--- src/rtl/noc_pkg.sv ---
// Shared NoC packet definitions: packet layout, statistics width and output-stage states.
package noc_pkg;

  localparam int PKT_W   = 9;
  localparam int ADDR_HI = 8;
  localparam int ADDR_LO = 5;
  localparam int STAT_W  = 16;

  typedef logic [PKT_W-1:0] pkt_t;

  typedef enum logic {
    ST_EMPTY = 1'b0,
    ST_FULL  = 1'b1
  } ostate_t;

endpackage

--- src/rtl/rr_arb2.sv ---
// Two-request round-robin arbiter; last_grant only moves when a granted request transfers.
module rr_arb2 (
  input  logic       clk,
  input  logic       reset,
  input  logic [1:0] req,
  input  logic       advance,
  output logic [1:0] grant
);

  // Resets to 1 so input 0 wins the first contention.
  logic last_grant_reg;

  always_ff @(posedge clk) begin
    if (reset) begin
      last_grant_reg <= 1'b1;
    end else if (advance) begin
      last_grant_reg <= grant[1];
    end
  end

  always_comb begin
    grant = 2'b00;
    case (req)
      2'b01:   grant = 2'b01;
      2'b10:   grant = 2'b10;
      2'b11:   grant = last_grant_reg ? 2'b01 : 2'b10;
      default: grant = 2'b00;
    endcase
  end

endmodule

--- src/rtl/noc_merge_arb2.sv ---
// Two-input round-robin merge onto one link with a one-entry registered output stage.
// Optional per-input grant counters are built when NOC_ARB_STATS_EN is defined.
module noc_merge_arb2
  import noc_pkg::*;
#(
  parameter int W = PKT_W
) (
  input  logic         clk,
  input  logic         reset,
  input  logic         in0_valid,
  output logic         in0_ready,
  input  logic [W-1:0] in0_data,
  input  logic         in1_valid,
  output logic         in1_ready,
  input  logic [W-1:0] in1_data,
  output logic         out_valid,
  input  logic         out_ready,
  output logic [W-1:0] out_data,
  output logic         out_sel
`ifdef NOC_ARB_STATS_EN
  ,
  input  logic              stats_clr,
  output logic [STAT_W-1:0] grant_cnt0,
  output logic [STAT_W-1:0] grant_cnt1
`endif
);

  ostate_t      state_reg, state_next;
  logic [W-1:0] out_data_reg;
  logic         out_sel_reg;
  logic [1:0]   grant;
  logic [1:0]   xfer_vec;
  logic         load_en;
  logic         xfer;

  rr_arb2 u_arb (
    .clk     (clk),
    .reset   (reset),
    .req     ({in1_valid, in0_valid}),
    .advance (xfer),
    .grant   (grant)
  );

  assign out_valid = (state_reg == ST_FULL);
  assign load_en   = !out_valid || out_ready;
  // Readys are held low during reset so nothing transfers on the reset edge.
  assign in0_ready = load_en && grant[0] && !reset;
  assign in1_ready = load_en && grant[1] && !reset;
  assign xfer_vec  = {in1_valid && in1_ready, in0_valid && in0_ready};
  assign xfer      = |xfer_vec;

  always_ff @(posedge clk) begin
    if (reset) begin
      state_reg <= ST_EMPTY;
    end else begin
      state_reg <= state_next;
    end
  end

  always_comb begin
    state_next = state_reg;
    case (state_reg)
      ST_EMPTY: if (xfer) state_next = ST_FULL;
      ST_FULL:  if (out_ready && !xfer) state_next = ST_EMPTY;
      default:  state_next = ST_EMPTY;
    endcase
  end

  always_ff @(posedge clk) begin
    if (reset) begin
      out_data_reg <= '0;
      out_sel_reg  <= 1'b0;
    end else if (xfer) begin
      out_data_reg <= grant[1] ? in1_data : in0_data;
      out_sel_reg  <= grant[1];
    end
  end

  assign out_data = out_data_reg;
  assign out_sel  = out_sel_reg;

`ifdef NOC_ARB_STATS_EN
  // Clear wins over a same-cycle increment; counts saturate at all-ones.
  for (genvar gi = 0; gi < 2; gi++) begin : g_cnt
    logic [STAT_W-1:0] cnt_reg;
    always_ff @(posedge clk) begin
      if (reset || stats_clr) begin
        cnt_reg <= '0;
      end else if (xfer_vec[gi] && (cnt_reg != {STAT_W{1'b1}})) begin
        cnt_reg <= cnt_reg + 1'b1;
      end
    end
  end

  assign grant_cnt0 = g_cnt[0].cnt_reg;
  assign grant_cnt1 = g_cnt[1].cnt_reg;
`endif

endmodule

--- config.mk ---
export PLATFORM = asap7
export DESIGN_NAME = noc_merge_arb2
export DESIGN_NICKNAME = d
export VERILOG_FILES = /design/src/rtl/noc_pkg.sv /design/src/rtl/rr_arb2.sv /design/src/rtl/noc_merge_arb2.sv
export SDC_FILE = /design/constraint.sdc
export NUM_CORES = 1
export LEC_CHECK = 0
export BUFFER_PORTS_ARGS = -buffer_cell BUFx2_ASAP7_75t_R
export CAP_MARGIN = 20
export CORE_ASPECT_RATIO = 0.75
export CORE_MARGIN = 1.5
export CORE_UTILIZATION = 40
export CORNER = BC
export CTS_CLUSTER_DIAMETER = 8
export DETAILED_ROUTE_END_ITERATION = 8
export MAX_ROUTING_LAYER = M5
export PLACE_DENSITY = 0.82
export SLEW_MARGIN = 5
export SYNTH_ARGS = -nofsm -noshare
export SYNTH_HDL_FRONTEND = slang
export SYNTH_HIERARCHICAL = 1
export SYNTH_MINIMUM_KEEP_SIZE = 0
export SYNTH_SLANG_ARGS = --single-unit
--- constraint.sdc ---
# times in ps, capacitances in fF
create_clock -name clk -period 410 [get_ports clk]
set_input_delay 82 -clock clk [delete_from_list [all_inputs] [get_ports clk]]
set_output_delay 82 -clock clk [all_outputs]
set_load 10 [all_outputs]
--- asap7_excerpts/config.mk ---
# Some lines of asap7/config.mk
# The design's config.mk overrides what is set with ?=.
export DONT_USE_CELLS          = *x1p*_ASAP7* *xp*_ASAP7*
export DONT_USE_CELLS          += SDF* ICG*
export IO_PLACER_H             ?= M4
export IO_PLACER_V             ?= M5
export MIN_ROUTING_LAYER       ?= M2
export MIN_CLK_ROUTING_LAYER   ?= M4
export MAX_ROUTING_LAYER       ?= M7
--- asap7_excerpts/tech.lef ---
# Some lines of asap7/lef/asap7_tech_1x_201209.lef
LAYER M2
  TYPE ROUTING ;
  DIRECTION HORIZONTAL ;
  WIDTH 0.018 ;
  PITCH 0.045 0.036 ;
END M2
LAYER M3
  TYPE ROUTING ;
  DIRECTION VERTICAL ;
  PITCH 0.036 ;
  WIDTH 0.018 ;
END M3
LAYER M4
  TYPE ROUTING ;
  DIRECTION HORIZONTAL ;
  PITCH 0.048 ;
  WIDTH 0.024 ;
END M4
LAYER M5
  TYPE ROUTING ;
  DIRECTION VERTICAL ;
  PITCH 0.048 ;
  WIDTH 0.024 ;
END M5
LAYER M6
  TYPE ROUTING ;
  DIRECTION HORIZONTAL ;
  PITCH 0.064 ;
  WIDTH 0.032 ;
END M6
LAYER M7
  TYPE ROUTING ;
  DIRECTION VERTICAL ;
  PITCH 0.064 ;
  WIDTH 0.032 ;
  TYPE ROUTING ;
  DIRECTION VERTICAL ;
END M7
# Some lines of asap7/lef/asap7sc7p5t_28_R_1x_220121a.lef
SITE asap7sc7p5t
  CLASS CORE ;
  SIZE 0.054 BY 0.270 ;
END asap7sc7p5t
--- asap7_excerpts/setRC.tcl ---
# Some lines of asap7/setRC.tcl
# kohm/um and fF/um, for estimates until the routed wires are extracted.
set_layer_rc -layer M2 -resistance 4.62311E-02 -capacitance 1.84542E-01
set_layer_rc -layer M3 -resistance 3.63251E-02 -capacitance 1.53955E-01
set_layer_rc -layer M4 -resistance 2.03083E-02 -capacitance 1.89434E-01
set_layer_rc -layer M5 -resistance 1.93005E-02 -capacitance 1.71593E-01
set_layer_rc -layer M6 -resistance 1.18619E-02 -capacitance 1.76146E-01
set_layer_rc -layer M7 -resistance 1.25311E-02 -capacitance 1.47030E-01
set_wire_rc -signal -resistance 3.23151E-02 -capacitance 1.73323E-01
set_wire_rc -clock -resistance 5.13971E-02 -capacitance 1.44549E-01
--- asap7_excerpts/cells.lib ---
/* Parts of the Liberty data used for synthesis and timing (excerpt, values as in the source). It
   holds, for a selection of cell families, the type with the most total area after synthesis of the
   first run. Some cells of the worst setup path after synthesis of the first run are included.
   Delay tables are given for some arcs of that path, cut to the rows and columns near its slews and
   loads. Where several tables fit an arc's edges, the slowest sets its delay; tables that set no
   delay on this path are left out. Units and nominal conditions, the same in each file, are given
   once. Other cells, attributes and tables are omitted. */
/* asap7/lib/NLDM/asap7sc7p5t_AO_RVT_FF_nldm_211120.lib.gz */
library (asap7sc7p5t_AO_RVT_FF_nldm_211120) {
  delay_model : table_lookup;
  capacitive_load_unit (1,ff);
  leakage_power_unit : "1pW";
  time_unit : "1ps";
  voltage_unit : "1V";
  nom_temperature : 0;
  nom_voltage : 0.77;
  operating_conditions (PVT_0P77V_0C) {
    process : 1;
    temperature : 0;
    voltage : 0.77;
  }
  cell (AO21x2_ASAP7_75t_R) {
    area : 0.10206;
    leakage_power () {
      value : 117.924;
    }
    pin (Y) {
      direction : output;
      function : "(A1 * A2) + (B)";
      max_capacitance : 92.16;
    }
    pin (A1) {
      direction : input;
      capacitance : 0.619635;
    }
    pin (A2) {
      direction : input;
      capacitance : 0.635558;
    }
    pin (B) {
      direction : input;
      capacitance : 0.635811;
    }
  }
}
/* asap7/lib/NLDM/asap7sc7p5t_INVBUF_RVT_FF_nldm_220122.lib.gz */
library (asap7sc7p5t_INVBUF_RVT_FF_nldm_211120) {
  lu_table_template (delay_template_7x7_x1) {
    variable_1 : input_net_transition;
    variable_2 : total_output_net_capacitance;
  }
  cell (BUFx3_ASAP7_75t_R) {
    area : 0.08748;
    pin (Y) {
      direction : output;
      function : "A";
      max_capacitance : 92.16;
      timing () {
        related_pin : "A";
        timing_sense : positive_unate;
        timing_type : combinational;
        cell_fall (delay_template_7x7_x1) {
          index_1 ("10, 20");
          index_2 ("2.88, 5.76");
          values ( \
            "15.4008, 18.1104", \
            "18.4813, 21.196" \
          );
        }
      }
    }
    pin (A) {
      direction : input;
      capacitance : 0.693513;
    }
  }
  cell (INVx2_ASAP7_75t_R) {
    area : 0.05832;
    pin (Y) {
      direction : output;
      function : "!A";
      max_capacitance : 92.16;
      timing () {
        related_pin : "A";
        timing_sense : negative_unate;
        timing_type : combinational;
        cell_fall (delay_template_7x7_x1) {
          index_1 ("5, 10");
          index_2 ("1.44, 2.88");
          values ( \
            "4.47426, 6.20442", \
            "5.5889, 7.70026" \
          );
        }
      }
    }
    pin (A) {
      direction : input;
      capacitance : 1.32045;
    }
  }
}
/* asap7/lib/NLDM/asap7sc7p5t_OA_RVT_FF_nldm_211120.lib.gz */
library (asap7sc7p5t_OA_RVT_FF_nldm_211120) {
  lu_table_template (delay_template_7x7_x1) {
    variable_1 : input_net_transition;
    variable_2 : total_output_net_capacitance;
  }
  cell (OA211x2_ASAP7_75t_R) {
    area : 0.11664;
    leakage_power () {
      value : 109.87;
    }
    pin (Y) {
      direction : output;
      function : "(A1 * B * C) + (A2 * B * C)";
      max_capacitance : 92.16;
      timing () {
        related_pin : "C";
        timing_sense : positive_unate;
        timing_type : combinational;
        when : "(A1 * A2 * B)";
        cell_fall (delay_template_7x7_x1) {
          index_1 ("10, 20");
          index_2 ("2.88, 5.76, 11.52");
          values ( \
            "31.5883, 36.2155, 43.9349", \
            "34.8739, 39.486, 47.2416" \
          );
        }
      }
    }
    pin (A1) {
      direction : input;
      capacitance : 0.541166;
    }
    pin (A2) {
      direction : input;
      capacitance : 0.570419;
    }
    pin (B) {
      direction : input;
      capacitance : 0.437017;
    }
    pin (C) {
      direction : input;
      capacitance : 0.447261;
    }
  }
  cell (OA21x2_ASAP7_75t_R) {
    area : 0.10206;
    pin (Y) {
      direction : output;
      function : "(A1 * B) + (A2 * B)";
      max_capacitance : 92.16;
      timing () {
        related_pin : "A2";
        timing_sense : positive_unate;
        timing_type : combinational;
        cell_fall (delay_template_7x7_x1) {
          index_1 ("5, 10");
          index_2 ("1.44, 2.88, 5.76");
          values ( \
            "16.8908, 19.3758, 23.4994", \
            "18.2879, 20.7219, 24.8418" \
          );
        }
      }
    }
    pin (A1) {
      direction : input;
      capacitance : 0.618357;
    }
    pin (A2) {
      direction : input;
      capacitance : 0.64849;
    }
    pin (B) {
      direction : input;
      capacitance : 0.636321;
    }
  }
}
/* asap7/lib/NLDM/asap7sc7p5t_SIMPLE_RVT_FF_nldm_211120.lib.gz */
library (asap7sc7p5t_SIMPLE_RVT_FF_nldm_250407) {
  cell (AND2x2_ASAP7_75t_R) {
    area : 0.08748;
    cell_leakage_power : 91.3895;
    leakage_power () {
      value : 91.3895;
    }
    pin (Y) {
      direction : output;
      function : "(A * B)";
      max_capacitance : 92.16;
    }
    pin (A) {
      direction : input;
      capacitance : 0.565527;
    }
    pin (B) {
      direction : input;
      capacitance : 0.577011;
    }
  }
}
/* asap7/lib/NLDM/asap7sc7p5t_SEQ_RVT_FF_nldm_220123.lib */
library (asap7sc7p5t_SEQ_RVT_FF_nldm_220123) {
  cell (DFFHQNx1_ASAP7_75t_R) {
    area : 0.2916;
    leakage_power () {
      value : 150.698;
    }
    pin (QN) {
      direction : output;
      function : "IQN";
      max_capacitance : 46.08;
    }
    pin (CLK) {
      direction : input;
      capacitance : 0.52201;
    }
    pin (D) {
      direction : input;
      capacitance : 0.62135;
    }
    ff (IQN,IQNN) {
      clocked_on : "CLK";
      next_state : "!D";
    }
  }
}
# [Word-level counts from Yosys, hierarchy flattened]
# Cells that the tools add are included.
[totals] output_inout_bits=13 mem_bits_rw=0 reg_bits=12 latchBits=0 n_memories=0 mem_bits_ro=0
[op_classes] shifts=0 bitwise=1 order_cmp=0 div=0 reduce_logical=12 eq_ne=3 n_addsub=0 n_mux=6 mul=0
[op_table] cell="two-way mux 9 bit" count=1
[op_table] cell="logical AND 1 bit" count=7
[op_table] cell="case mux 2 bit (3 select lines)" count=1
[op_table] cell="== test 2 bit (second input constant)" count=2
[op_table] cell="zero test 1 bit" count=3
[op_table] cell="== test 2 x 1 -> 1 bit (second input constant)" count=1
[op_table] cell="two-way mux 1 bit" count=2
[op_table] cell="two-way mux 2 bit" count=1
[op_table] cell="case mux 1 bit (2 select lines)" count=1
[op_table] cell="OR reduction 2 bit" count=1
[op_table] cell="logical OR 1 bit" count=1
[op_table] cell="NOT 1 bit" count=1

# [Depth between registers and ports, before layout]
# Gate-level depths: netlist of the first run.
[depth] depth_word=10 mapped_depth=7 mapped_depth_nobuf=6

# [Hierarchy]
# The synthesis of the first run kept the hierarchy.
[modules_own_cells] module="noc_merge_arb2" cells_each=73 instances=1 seq_area_each_um2=3.208 area_each_um2=8.879
[modules_own_cells] module="rr_arb2" cells_each=7 instances=1 seq_area_each_um2=0.292 area_each_um2=0.831

# [Worst setup path before layout of the first run]
# Ideal clock, no wire load.
[synth_timing] path_kind="input to output" startpoint="in in0_valid" endpoint="out in1_ready" stages=4 setup_slack_ps=159.7 arrival_ps=168.3 required_time_ps=328.0 path_buffers=1 path_cell_list="INVx2 OA21x2 BUFx3 OA211x2"
[synth_between] elab_chain_cells=4 elab_cells_between_ends=6 classes_between="eq/ne: 3; mux: 1; reduce/logical: 2"
[synth_lines] element="start, declared" line_no="noc_merge_arb2.sv:10" source="input logic in0_valid,"
[synth_lines] element="== test 2 bit or == test 2 x 1 -> 1 bit (tied branches)" line_no="rr_arb2.sv:23" source="case (req)"
[synth_lines] element="case mux 2 bit (3 select lines) (*)" line_no="rr_arb2.sv:23"
[synth_lines] element="net grant[1]" line_no="noc_merge_arb2.sv:31" source="logic [1:0] grant;"
[synth_lines] element="logical AND 1 bit (*) (2 in a row)" line_no="noc_merge_arb2.sv:48" source="assign in1_ready = load_en && grant[1] && !reset;"
[synth_lines] element="end, declared" line_no="noc_merge_arb2.sv:14" source="output logic in1_ready,"
# The timed path passes the listed nets; every way through them passes the cells marked *.

# [Worst setup path in the final report of the first run]
# Same ends and word-level chain as after synthesis.

# [The excerpt's cells in the synthesized netlist of the first run]
[synth_cell_usage] lib_cell="DFFHQNx1" count=12 total_area_um2=3.499
[synth_cell_usage] lib_cell="OA211x2" count=12 total_area_um2=1.400
[synth_cell_usage] lib_cell="AO21x2" count=11 total_area_um2=1.123
[synth_cell_usage] lib_cell="AND2x2" count=9 total_area_um2=0.787
[synth_cell_usage] lib_cell="OA21x2" count=2 total_area_um2=0.204
[synth_cell_usage] lib_cell="BUFx3" count=2 total_area_um2=0.175
[synth_cell_usage] lib_cell="INVx2" count=2 total_area_um2=0.117
[synth_cell_usage] lib_cell="other types (9)" count=30 total_area_um2=2.406
[synth_cell_usage] lib_cell="total" count=80 total_area_um2=9.710

# [Cell delays on the worst setup path before layout of the first run]
# Ideal clock, no wire load.
[synth_launch] path_kind="input to output" input_arrival_ps=82.0
[synth_path_arcs] lib_cell="INVx2" pins="A to Y" edge_in_out="rise to fall" input_slew_ps=0.0 output_load_fF=1.89 cell_delay_ps=3.8 out_arrival_ps=85.8
[synth_path_arcs] lib_cell="OA21x2" pins="A2 to Y" edge_in_out="fall to fall" input_slew_ps=4.8 output_load_fF=3.82 cell_delay_ps=20.6 out_arrival_ps=106.4
[synth_path_arcs] lib_cell="BUFx3" pins="A to Y" edge_in_out="fall to fall" input_slew_ps=14.2 output_load_fF=5.49 cell_delay_ps=19.1 out_arrival_ps=125.6
[synth_path_arcs] lib_cell="OA211x2" pins="C to Y" edge_in_out="fall to fall" input_slew_ps=12.4 output_load_fF=10.00 cell_delay_ps=42.7 out_arrival_ps=168.3
[synth_path_end] arrival_ps=168.3 required_time_ps=328.0 setup_slack_ps=159.7

==> results.py, run 1 <==
metrics = {
    "floorplanning": {
        "core-area_um2": 22.96,
        "start_util_pct": 42.29,
        "die_y_um": 7.267,
        "die_area_um2": 63.14,
        "fp.dieW_um": 8.689,
        "rows": 15,
        "boundaryPins": 36,
    },
    "worst_setup_path": {
        "cp-start-kind": "input port",
        "critPathCaptureType": "output port",
        "reg2reg_depth": 5,
        "cp_max_fo": 14,
        "r2r_start": "u_arb/last_grant_reg",
        "worst_ep_arrival_time_ps": 194,
        "reg2reg_slack_ps": 209,
        "r2r_end": "u_arb/last_grant_reg",
        "cp_data_required_time_ps": 328,
        "critPathKind": "in2out",
    },
    "timing": {
        "rsz0062_at_grt": "false",
        "maxSlewHeadroom_pct": 76.48,
        "fmax_mhz": 3626,
        "drv_slew": 0,
        "tns_ps": 0,
        "holdWs_ps": 53.33,
        "setup_violations": 0,
        "fin_crit_sh_pct": 67.26,
        "fin_skew_ps": 1.318,
        "hold_viol": 0,
        "fin_crit_ps": 275.8,
        "tightest_slew_ps": 75.28,
    },
    "synthesis": {
        "syn-cell-area_um2": 9.710,
        "async_flop_share_pct": 0,
        "yosysTopAreaCell": "DFFHQNx1",
        "yosys-top-cells-area": "DFFHQNx1, OA211x2, AO21x2, AND2x2, AO21x1",
        "yosysSeqAreaShare_pct": 36.04,
        "syn_area_per_cell_um2": 0.1214,
        "synthTopCellsByCount": "INVx1, DFFHQNx1, OA211x2",
        "yosysMostFrequentCell": "INVx1",
        "synth_top_area_share_pct": 36.04,
        "syn_inst": 80,
        "synthesis.nets": 103,
        "yosys_register_bits": 12,
        "ys_warn_count": 33,
        "synthFlopType": "DFFHQNx1",
        "synth_cell_types": 16,
    },
    "clock_tree": {
        "path_clk_slew_ps": 15,
        "tritoncts": "done",
        "cts_resized": 0,
        "holdBufCountCts": 0,
        "clk_latency_ps": 30,
        "max-clock-path-buffers": 2,
        "cts_sinks": 12,
        "cts-root-buf": "BUFx2",
        "cts_buffers": 3,
        "cts_setup_buffers": 0,
        "htreeDepth": 1,
    },
    "placement": {
        "gp_congestion": 0.5051,
        "dp.cells": 140,
        "hpwl_um": 184.3,
        "placed_area_um2": 12.60,
        "portBuffers": 35,
    },
    "route": {
        "wl_per_cell_um": 1.608,
        "post-route-drc-count": 0,
        "route.m4.wl_um": 17,
        "firstDrtPassIters": 2,
        "wl_m3_um": 97,
        "vias": 811,
        "wirelength_um": 230,
        "highest_layer": "M5",
        "ant_nets": 0,
        "drt-m2-wl_um": 95,
        "viasPerCell": 5.671,
        "first_iter_violations": 11,
    },
    "final_layout": {
        "largest_reg_flops": 9,
        "drive_gt1_share_pct": 66.37,
        "num-fill-cells": 134,
        "multi_input_area_um2": 4.986,
        "final_area_um2": 12.82,
        "ff_latch_area_um2": 3.499,
        "instances_no_fill": 143,
        "layout.nets": 138,
        "area_growth_pct": 31.99,
        "final_core_util_pct": 55.81,
        "diodes": 0,
    },
    "global_route": {
        "grt_max_degree": 15,
        "grt_pass1_vias": 784,
        "grtUsageTotal_pct": 6.152,
        "grt-ovfl-total": 0,
        "grt_first_pass_wirelength_um": 377,
    },
    "run": {
        "drv_cap": 0,
    },
    "worst_hold_path": {
        "hold_path.class": "reg2reg",
        "hold-path-cell-count": 2,
        "min_from": "u_arb/last_grant_reg",
        "hold_end": "u_arb/last_grant_reg",
    },
    "pwr": {
        "ir_drop_mv": 3.237,
        "pwr_density_cell_mw_per_mm2": 8858,
        "cellLeakagePower_nw": 8.014,
    },
    "run_status": {
        "status": "complete, no violations",
    },
}
[layout by cell type, fill, tap and decap left out]
master and instances:
INVx1 13, AO21x2 11, OAI21x1 1, OA21x2 2
OA211x2 12, INVx2 2, AO21x1 9, AOI22x1 1
NOR2x2 1, DFFHQNx1 12, AOI21x1 1, AND2x2 9
BUFx2 38, NOR3x1 1
[worst max-delay path, cell delays in order]
cell     delay (ps)
BUFx2            14
INVx2             7
OA21x2           29
OA211x2          35
BUFx2            26
[how the worst max path moves through the flow]
stage                   start        end  depth (start not counted)
floorplan           in0_valid  in1_ready                          4
global placement    in0_valid  in1_ready                          5
detailed placement  in0_valid  in1_ready                          5
CTS                 in0_valid  in1_ready                          5
global route        in0_valid  in1_ready                          5
finish              in0_valid  in1_ready                          5
[routing by layer]
| layer | vias to the layer above | track usage, % |
|---|---|---|
| M7 | - | - |
| M6 | 0 | - |
| M5 | 0 | 3.026 |
| M4 | 17 | 1.845 |
| M3 | 60 | 8.261 |
| M2 | 397 | 10.18 |
| M1 | 337 | - |
[power by group]
group	switching [mW]	total [mW]	leakage, nW	internal (mW)
sequential	0.00140	0.0502	1.93	0.0488
combinational	0.0234	0.0394	5.96	0.0160
clock	0.0141	0.0240	0.130	0.00991
total	0.0388	0.114	8.01	0.0747
[through the flow]
| step | power [mW] | worst slack (ps) |
|---|---|---|
| after floorplan | 0.08254 | 159.7 |
| after global placement | 0.09084 | 135.7 |
| after detailed placement | 0.09118 | 134.8 |
| after CTS | 0.1140 | 134.7 |
| after global routing | 0.1167 | 131.9 |
| final | 0.1135 | 134.2 |
[cell families (layout without fill, tap and decap cells)]
kind of cell           after synthesis  count (layout)  synth area share [%]
buffers and inverters               20              53                 12.61
AOI/OAI and AO/OA                   37              37                 40.09
and+or+nand+nor                     11              11                 11.26
DFF                                 12              12                 36.04
[area by class of cell]
type | instances | share of cell area, %
well taps | 30 | 6.826
multi-input cells | 48 | 38.91
repair buffers | 35 | 19.91
flip-flops and latches | 12 | 27.30
inverters | 15 | 5.347
clock buffers | 3 | 1.706
Power figures use the tool's default switching activity.
==> run 2, diff against run 1 <==
ABC_AREA = 1   (was not set)
PLACE_DENSITY = 0.79   (was 0.82)
clock period = 265 ps   (was 410 ps; I/O delays follow)
==> run 2 against run 1 <==
Setup slack got worse by 110 ps. Critical path depth grew 1. Total power is 69% higher. Routed wire length grew 17%. Critical path type is now reg2out. Flip-flop and latch count unchanged. Cell count up 20%. Critical endpoint unchanged. Sequential share of layout area down 6.0 points. Via count is 20% higher. Sequential power rose by 50%. Largest power group unchanged. Register-to-register slack worse by 160 ps. Cell area rose by 28%.
==> results.py, run 2 <==
metrics = {
    "final_layout": {
        "final_core_util_pct": 55.10,
        "drive_gt1_share_pct": 46.38,
        "layout_commonest_cell": "BUFx2",
        "layout.nets": 162,
        "final_cell_mix": "BUFx2, INVx1, OAI21x1, AOI21x1, DFFHQNx1",
        "num-fill-cells": 165,
        "multi_input_area_um2": 7.684,
        "diodes": 0,
        "ff_latch_area_um2": 3.499,
        "largest_reg_flops": 9,
        "final_area_um2": 16.39,
        "area_growth_pct": 29.19,
    },
    "global_route": {
        "grt_first_pass_wirelength_um": 450,
        "grt_pass1_vias": 955,
        "grt-ovfl-total": 0,
        "grtUsageTotal_pct": 6.266,
        "grt_max_degree": 14,
    },
    "clock_tree": {
        "cts_setup_buffers": 0,
        "htreeDepth": 1,
        "tritoncts": "done",
        "cts_sinks": 12,
        "path_clk_slew_ps": 17,
        "cts_buffers": 3,
        "max-clock-path-buffers": 2,
        "holdBufCountCts": 0,
        "clk_latency_ps": 30,
        "cts-root-buf": "BUFx2",
        "cts_resized": 0,
    },
    "pwr": {
        "cellLeakagePower_nw": 9.984,
        "pwr_density_cell_mw_per_mm2": 11680,
        "ir_drop_mv": 2.094,
        "total_power_uw": 191.4,
    },
    "route": {
        "first_iter_violations": 12,
        "viasPerCell": 5.651,
        "vias": 972,
        "firstDrtPassIters": 2,
        "wirelength_um": 270,
        "wl_per_cell_um": 1.570,
        "route.m4.wl_um": 23,
        "wl_m3_um": 116,
        "drt-m2-wl_um": 107,
        "highest_layer": "M5",
        "post-route-drc-count": 0,
        "ant_nets": 0,
    },
    "timing": {
        "fin_crit_sh_pct": 90.58,
        "setup_violations": 0,
        "fmax_mhz": 4166,
        "maxSlewHeadroom_pct": 74.67,
        "hold_viol": 0,
        "tightest_slew_ps": 81.07,
        "tns_ps": 0,
        "drv_slew": 0,
        "fin_skew_ps": 1.452,
        "fin_crit_ps": 240.0,
        "rsz0062_at_grt": "false",
    },
    "synthesis": {
        "yosysTopAreaCell": "DFFHQNx1",
        "synth_comb_area_leader": "simple AND/OR/NAND/NOR gates",
        "synth_top_area_share_pct": 27.59,
        "synth_compound_area_share_pct": 29.08,
        "synthSimpleGateAreaFrac_pct": 31.49,
        "synth_cell_types": 19,
        "syn_inst": 100,
        "synthAdderAreaFrac_pct": 0,
        "synthesis.nets": 123,
        "syn_area_per_cell_um2": 0.1269,
        "synth_xor_area_share_pct": 0,
        "yosysSeqAreaShare_pct": 27.59,
        "yosys-top-cells-area": "DFFHQNx1, NAND3x1, AOI21x1, OAI21x1, AND2x2",
        "syn-cell-area_um2": 12.69,
        "async_flop_share_pct": 0,
        "synthTopCellsByCount": "INVx1, AOI21x1, DFFHQNx1, OAI21x1, NAND3x1",
        "synthFlopType": "DFFHQNx1",
        "ys_warn_count": 33,
        "yosysMostFrequentCell": "INVx1",
        "yosys_register_bits": 12,
    },
    "placement": {
        "portBuffers": 35,
        "hpwl_um": 231.7,
        "gp_congestion": 0.5242,
        "placed_area_um2": 16.05,
    },
    "worst_hold_path": {
        "hold_end": "u_arb/last_grant_reg",
        "hold-path-cell-count": 3,
        "min_from": "in1_valid",
        "hold_path.class": "in2reg",
    },
    "floorplanning": {
        "die_y_um": 7.877,
        "fp.dieW_um": 9.502,
        "start_util_pct": 42.65,
        "rows": 17,
        "die_area_um2": 74.85,
        "boundaryPins": 36,
        "core-area_um2": 29.74,
    },
    "run_status": {
        "status": "complete, no violations",
    },
    "worst_setup_path": {
        "worst_ep_arrival_time_ps": 187,
        "crit_chain": "OAI21x1, INVx1, BUFx3, NAND2x1, NOR2x1, BUFx2",
        "r2r_end": "out_data[3]",
        "critPathKind": "reg2out",
        "cp_max_fo": 5,
        "critPathCaptureType": "output port",
        "critPathSlowestCell": "DFFHQNx1",
        "cp_data_required_time_ps": 212,
        "cpPeakStageDelay_ps": 48,
        "reg2reg_depth": 8,
        "r2r_start": "u_arb/last_grant_reg",
        "reg2reg_slack_ps": 53,
        "cp-start-kind": "flop",
    },
    "run": {
        "drv_cap": 0,
    },
}
==> run 2: cell types whose count changed in the layout (fill, tap and decap cells not counted), sizes merged, moves of 5 or more <==
cell	previous run	this run
NAND3	0	11
AO21	20	9
AOI21	1	12
OA211	12	0
INV	15	20
OAI21	1	12
==> run 2: cell families (layout without fill, tap and decap cells) <==
kind of cell / after synthesis / after routing
AO/OA/AOI/OAI: 34 / 34
AND/OR/NAND/NOR: 30 / 30
buffers and inverters: 24 / 62
flip-flops: 12 / 12
==> run 2: layout make-up <==
cell class / count / area share (%)
flip-flops and latches: 12 / 21.35
repair buffers: 38 / 17.53
clock buffers: 4 / 2.046
well taps: 34 / 6.050
inverters: 20 / 6.139
multi-input cells: 64 / 46.89
==> run 2: worst max-delay path by stage <==
stage,start,end,depth (start not counted)
floorplan,in0_valid,out_data[0],9
global placement,in0_valid,in1_ready,8
detailed placement,in0_valid,out_data[3],10
CTS,u_arb/last_grant_reg,in1_ready,6
global route,u_arb/last_grant_reg,in1_ready,6
finish,u_arb/last_grant_reg,in1_ready,6
==> run 2: critical path, delay by kind of cell, from the launching register on <==
kind / cells / cell delay (ps)
compound gates: 1 / 18
buf+inv: 3 / 64
simple gates: 2 / 24
flops: 1 / 48
==> run 2: per-layer routing <==
| layer | global-route usage, % | up-vias |
|---|---|---|
| M1 | - | 397 |
| M2 | 10.58 | 490 |
| M3 | 8.443 | 63 |
| M4 | 2.323 | 22 |
| M5 | 2.297 | 0 |
| M6 | - | 0 |
| M7 | - | - |
==> run 2: through the flow <==
step	setup WS [ps]	std cells	hold slack (ps)
5_1_grt	19.90	172	41.67
4_1_cts	24.73	172	40.32
2_1_floorplan	76.30	100	51.32
3_3_place_gp	33.66	168	52.88
3_5_place_dp	29.20	168	53.08
6_report	24.96	172	40.96
==> run 2: where the power goes <==
group | internal [mW] | total [mW] | switching [mW]
clock | 0.0243 | 0.0483 | 0.0240
sequential | 0.0736 | 0.0754 | 0.00180
combinational | 0.0245 | 0.0677 | 0.0432
total | 0.122 | 0.191 | 0.0690
==> run 3, diff against run 2 <==
CORE_ASPECT_RATIO = 1.2   (was 0.75)
==> run 3 against run 2 <==
Cell count increased by 5.8%. Die area fell by 0.29%. Largest cell class unchanged. Highest routed layer unchanged. Combinational power decreased by 0.9%. Via count fell by 2.6%. Sequential share of layout area fell by 0.26 points.
==> results.py, run 3 (synthesis results as in run 2) <==
metrics = {
    "final_layout": {
        "num-fill-cells": 179,
        "drive_gt1_share_pct": 46.38,
        "area_growth_pct": 30.80,
        "final_cell_mix": "BUFx2, INVx1, OAI21x1, AOI21x1, DFFHQNx1",
        "largest_reg_flops": 9,
        "instances_no_fill": 182,
        "final_core_util_pct": 55.03,
        "final_area_um2": 16.59,
        "diodes": 0,
        "layout_commonest_cell": "BUFx2",
        "layout.nets": 163,
    },
    "clock_tree": {
        "cts_sinks": 12,
        "path_clk_slew_ps": 15,
        "holdBufCountCts": 0,
        "cts_setup_buffers": 0,
        "cts_resized": 0,
        "htreeDepth": 1,
        "cts_buffers": 3,
        "cts-root-buf": "BUFx2",
        "clk_latency_ps": 29,
        "tritoncts": "done",
        "max-clock-path-buffers": 2,
    },
    "timing": {
        "tns_ps": 0,
        "maxSlewHeadroom_pct": 74.68,
        "fin_crit_ps": 223.4,
        "hold_viol": 0,
        "fin_crit_sh_pct": 84.29,
        "holdWs_ps": 41.27,
        "setup_violations": 0,
        "rsz0062_at_grt": "false",
        "fmax_mhz": 4477,
        "drv_slew": 0,
        "tightest_slew_ps": 81.03,
        "fin_skew_ps": 0.9984,
    },
    "worst_setup_path": {
        "cp_max_fo": 3,
        "r2r_start": "u_arb/last_grant_reg",
        "reg2reg_slack_ps": 77,
        "cp-start-kind": "flop",
        "reg2reg_depth": 8,
        "r2r_end": "out_data[2]",
        "critPathCaptureType": "output port",
        "cp-startpoint": "u_arb/last_grant_reg",
        "worst_ep_arrival_time_ps": 170,
        "cp_data_required_time_ps": 212,
        "critPathKind": "reg2out",
    },
    "pwr": {
        "ir_drop_mv": 4.008,
        "cellLeakagePower_nw": 9.896,
        "pwr_density_cell_mw_per_mm2": 10810,
    },
    "global_route": {
        "grt_pass1_vias": 991,
        "grt_first_pass_wirelength_um": 439,
        "grt.m4_usage_pct": 2.566,
        "top_usage_layer": "M2",
        "grt_max_degree": 13,
        "grt-ovfl-total": 0,
        "grt_use_m2_pct": 8.986,
        "grtUsageTotal_pct": 6.000,
        "use_m3_pct": 8.598,
    },
    "floorplanning": {
        "core-area_um2": 30.15,
        "die_y_um": 9.168,
        "boundaryPins": 36,
        "rows": 22,
        "die_area_um2": 74.63,
        "fp.dieW_um": 8.140,
        "start_util_pct": 42.07,
    },
    "placement": {
        "portBuffers": 35,
        "gp_congestion": 0.5529,
        "dp.cells": 179,
        "placed_area_um2": 16.37,
        "hpwl_um": 218,
    },
    "run_status": {
        "status": "complete, no violations",
    },
    "route": {
        "vias": 947,
        "wl_per_cell_um": 1.396,
        "post-route-drc-count": 0,
        "viasPerCell": 5.203,
        "wirelength_um": 254,
        "first_iter_violations": 22,
        "ant_nets": 0,
        "firstDrtPassIters": 4,
    },
    "run": {
        "drv_cap": 0,
    },
    "worst_hold_path": {
        "hold_path.class": "in2reg",
        "min_from": "in1_valid",
        "hold_end": "u_arb/last_grant_reg",
        "hold-path-cell-count": 3,
    },
}
[run 3: changes by cell type in the layout (fill, tap and decap cells not counted)]
cell    change
BUFx3       +2
BUFx4f      -1
BUFx6f      -1
[run 3: how the worst max path moves through the flow]
| stage | to | slack [ps] | cells after the start |
|---|---|---|---|
| 2_1_floorplan | out_data[0] | 76 | 9 |
| 3_3_place_gp | in1_ready | 50 | 7 |
| 3_5_place_dp | in1_ready | 49 | 7 |
| 4_1_cts | in1_ready | 41 | 5 |
| 5_1_grt | in1_ready | 35 | 5 |
| 6_report | in1_ready | 42 | 5 |
[run 3: critical path: stages, from the launching register on]
cell and delay, ps:
DFFHQNx1 48, OAI21x1 18, INVx1 17, NAND2x1 20, NOR2x1 9, BUFx2 27
[run 3: where the power goes]
group          internal [mW]  switching [mW]
Sequential            0.0738         0.00186
Clock                 0.0153          0.0214
Combinational         0.0243          0.0427
[run 3: layout make-up]
type                    count  area, µm²  area share [%]
clock buffers               3     0.2187           1.318
inverters                  20      1.006           6.063
multi-input cells          64      7.684           46.31
flip-flops and latches     12      3.499           21.09
well taps                  44      1.283           7.733
repair buffers             39      2.901           17.49
[run 3: stage by stage]
stage	setup slack [ps]	power, mW
after floorplan	76.30	0.1302
after global placement	50.45	0.1450
after detailed placement	48.55	0.1455
after CTS	40.90	0.1810
after global routing	34.73	0.1854
final	41.64	0.1794
[run 3: layer usage]
layer / wire length [µm] / vias to the layer above
M5: 16 / 0
M3: 127 / 53
M2: 86 / 473
M1: - / 398
M6: 0 / 0
M4: 23 / 23
M7: 0 / -
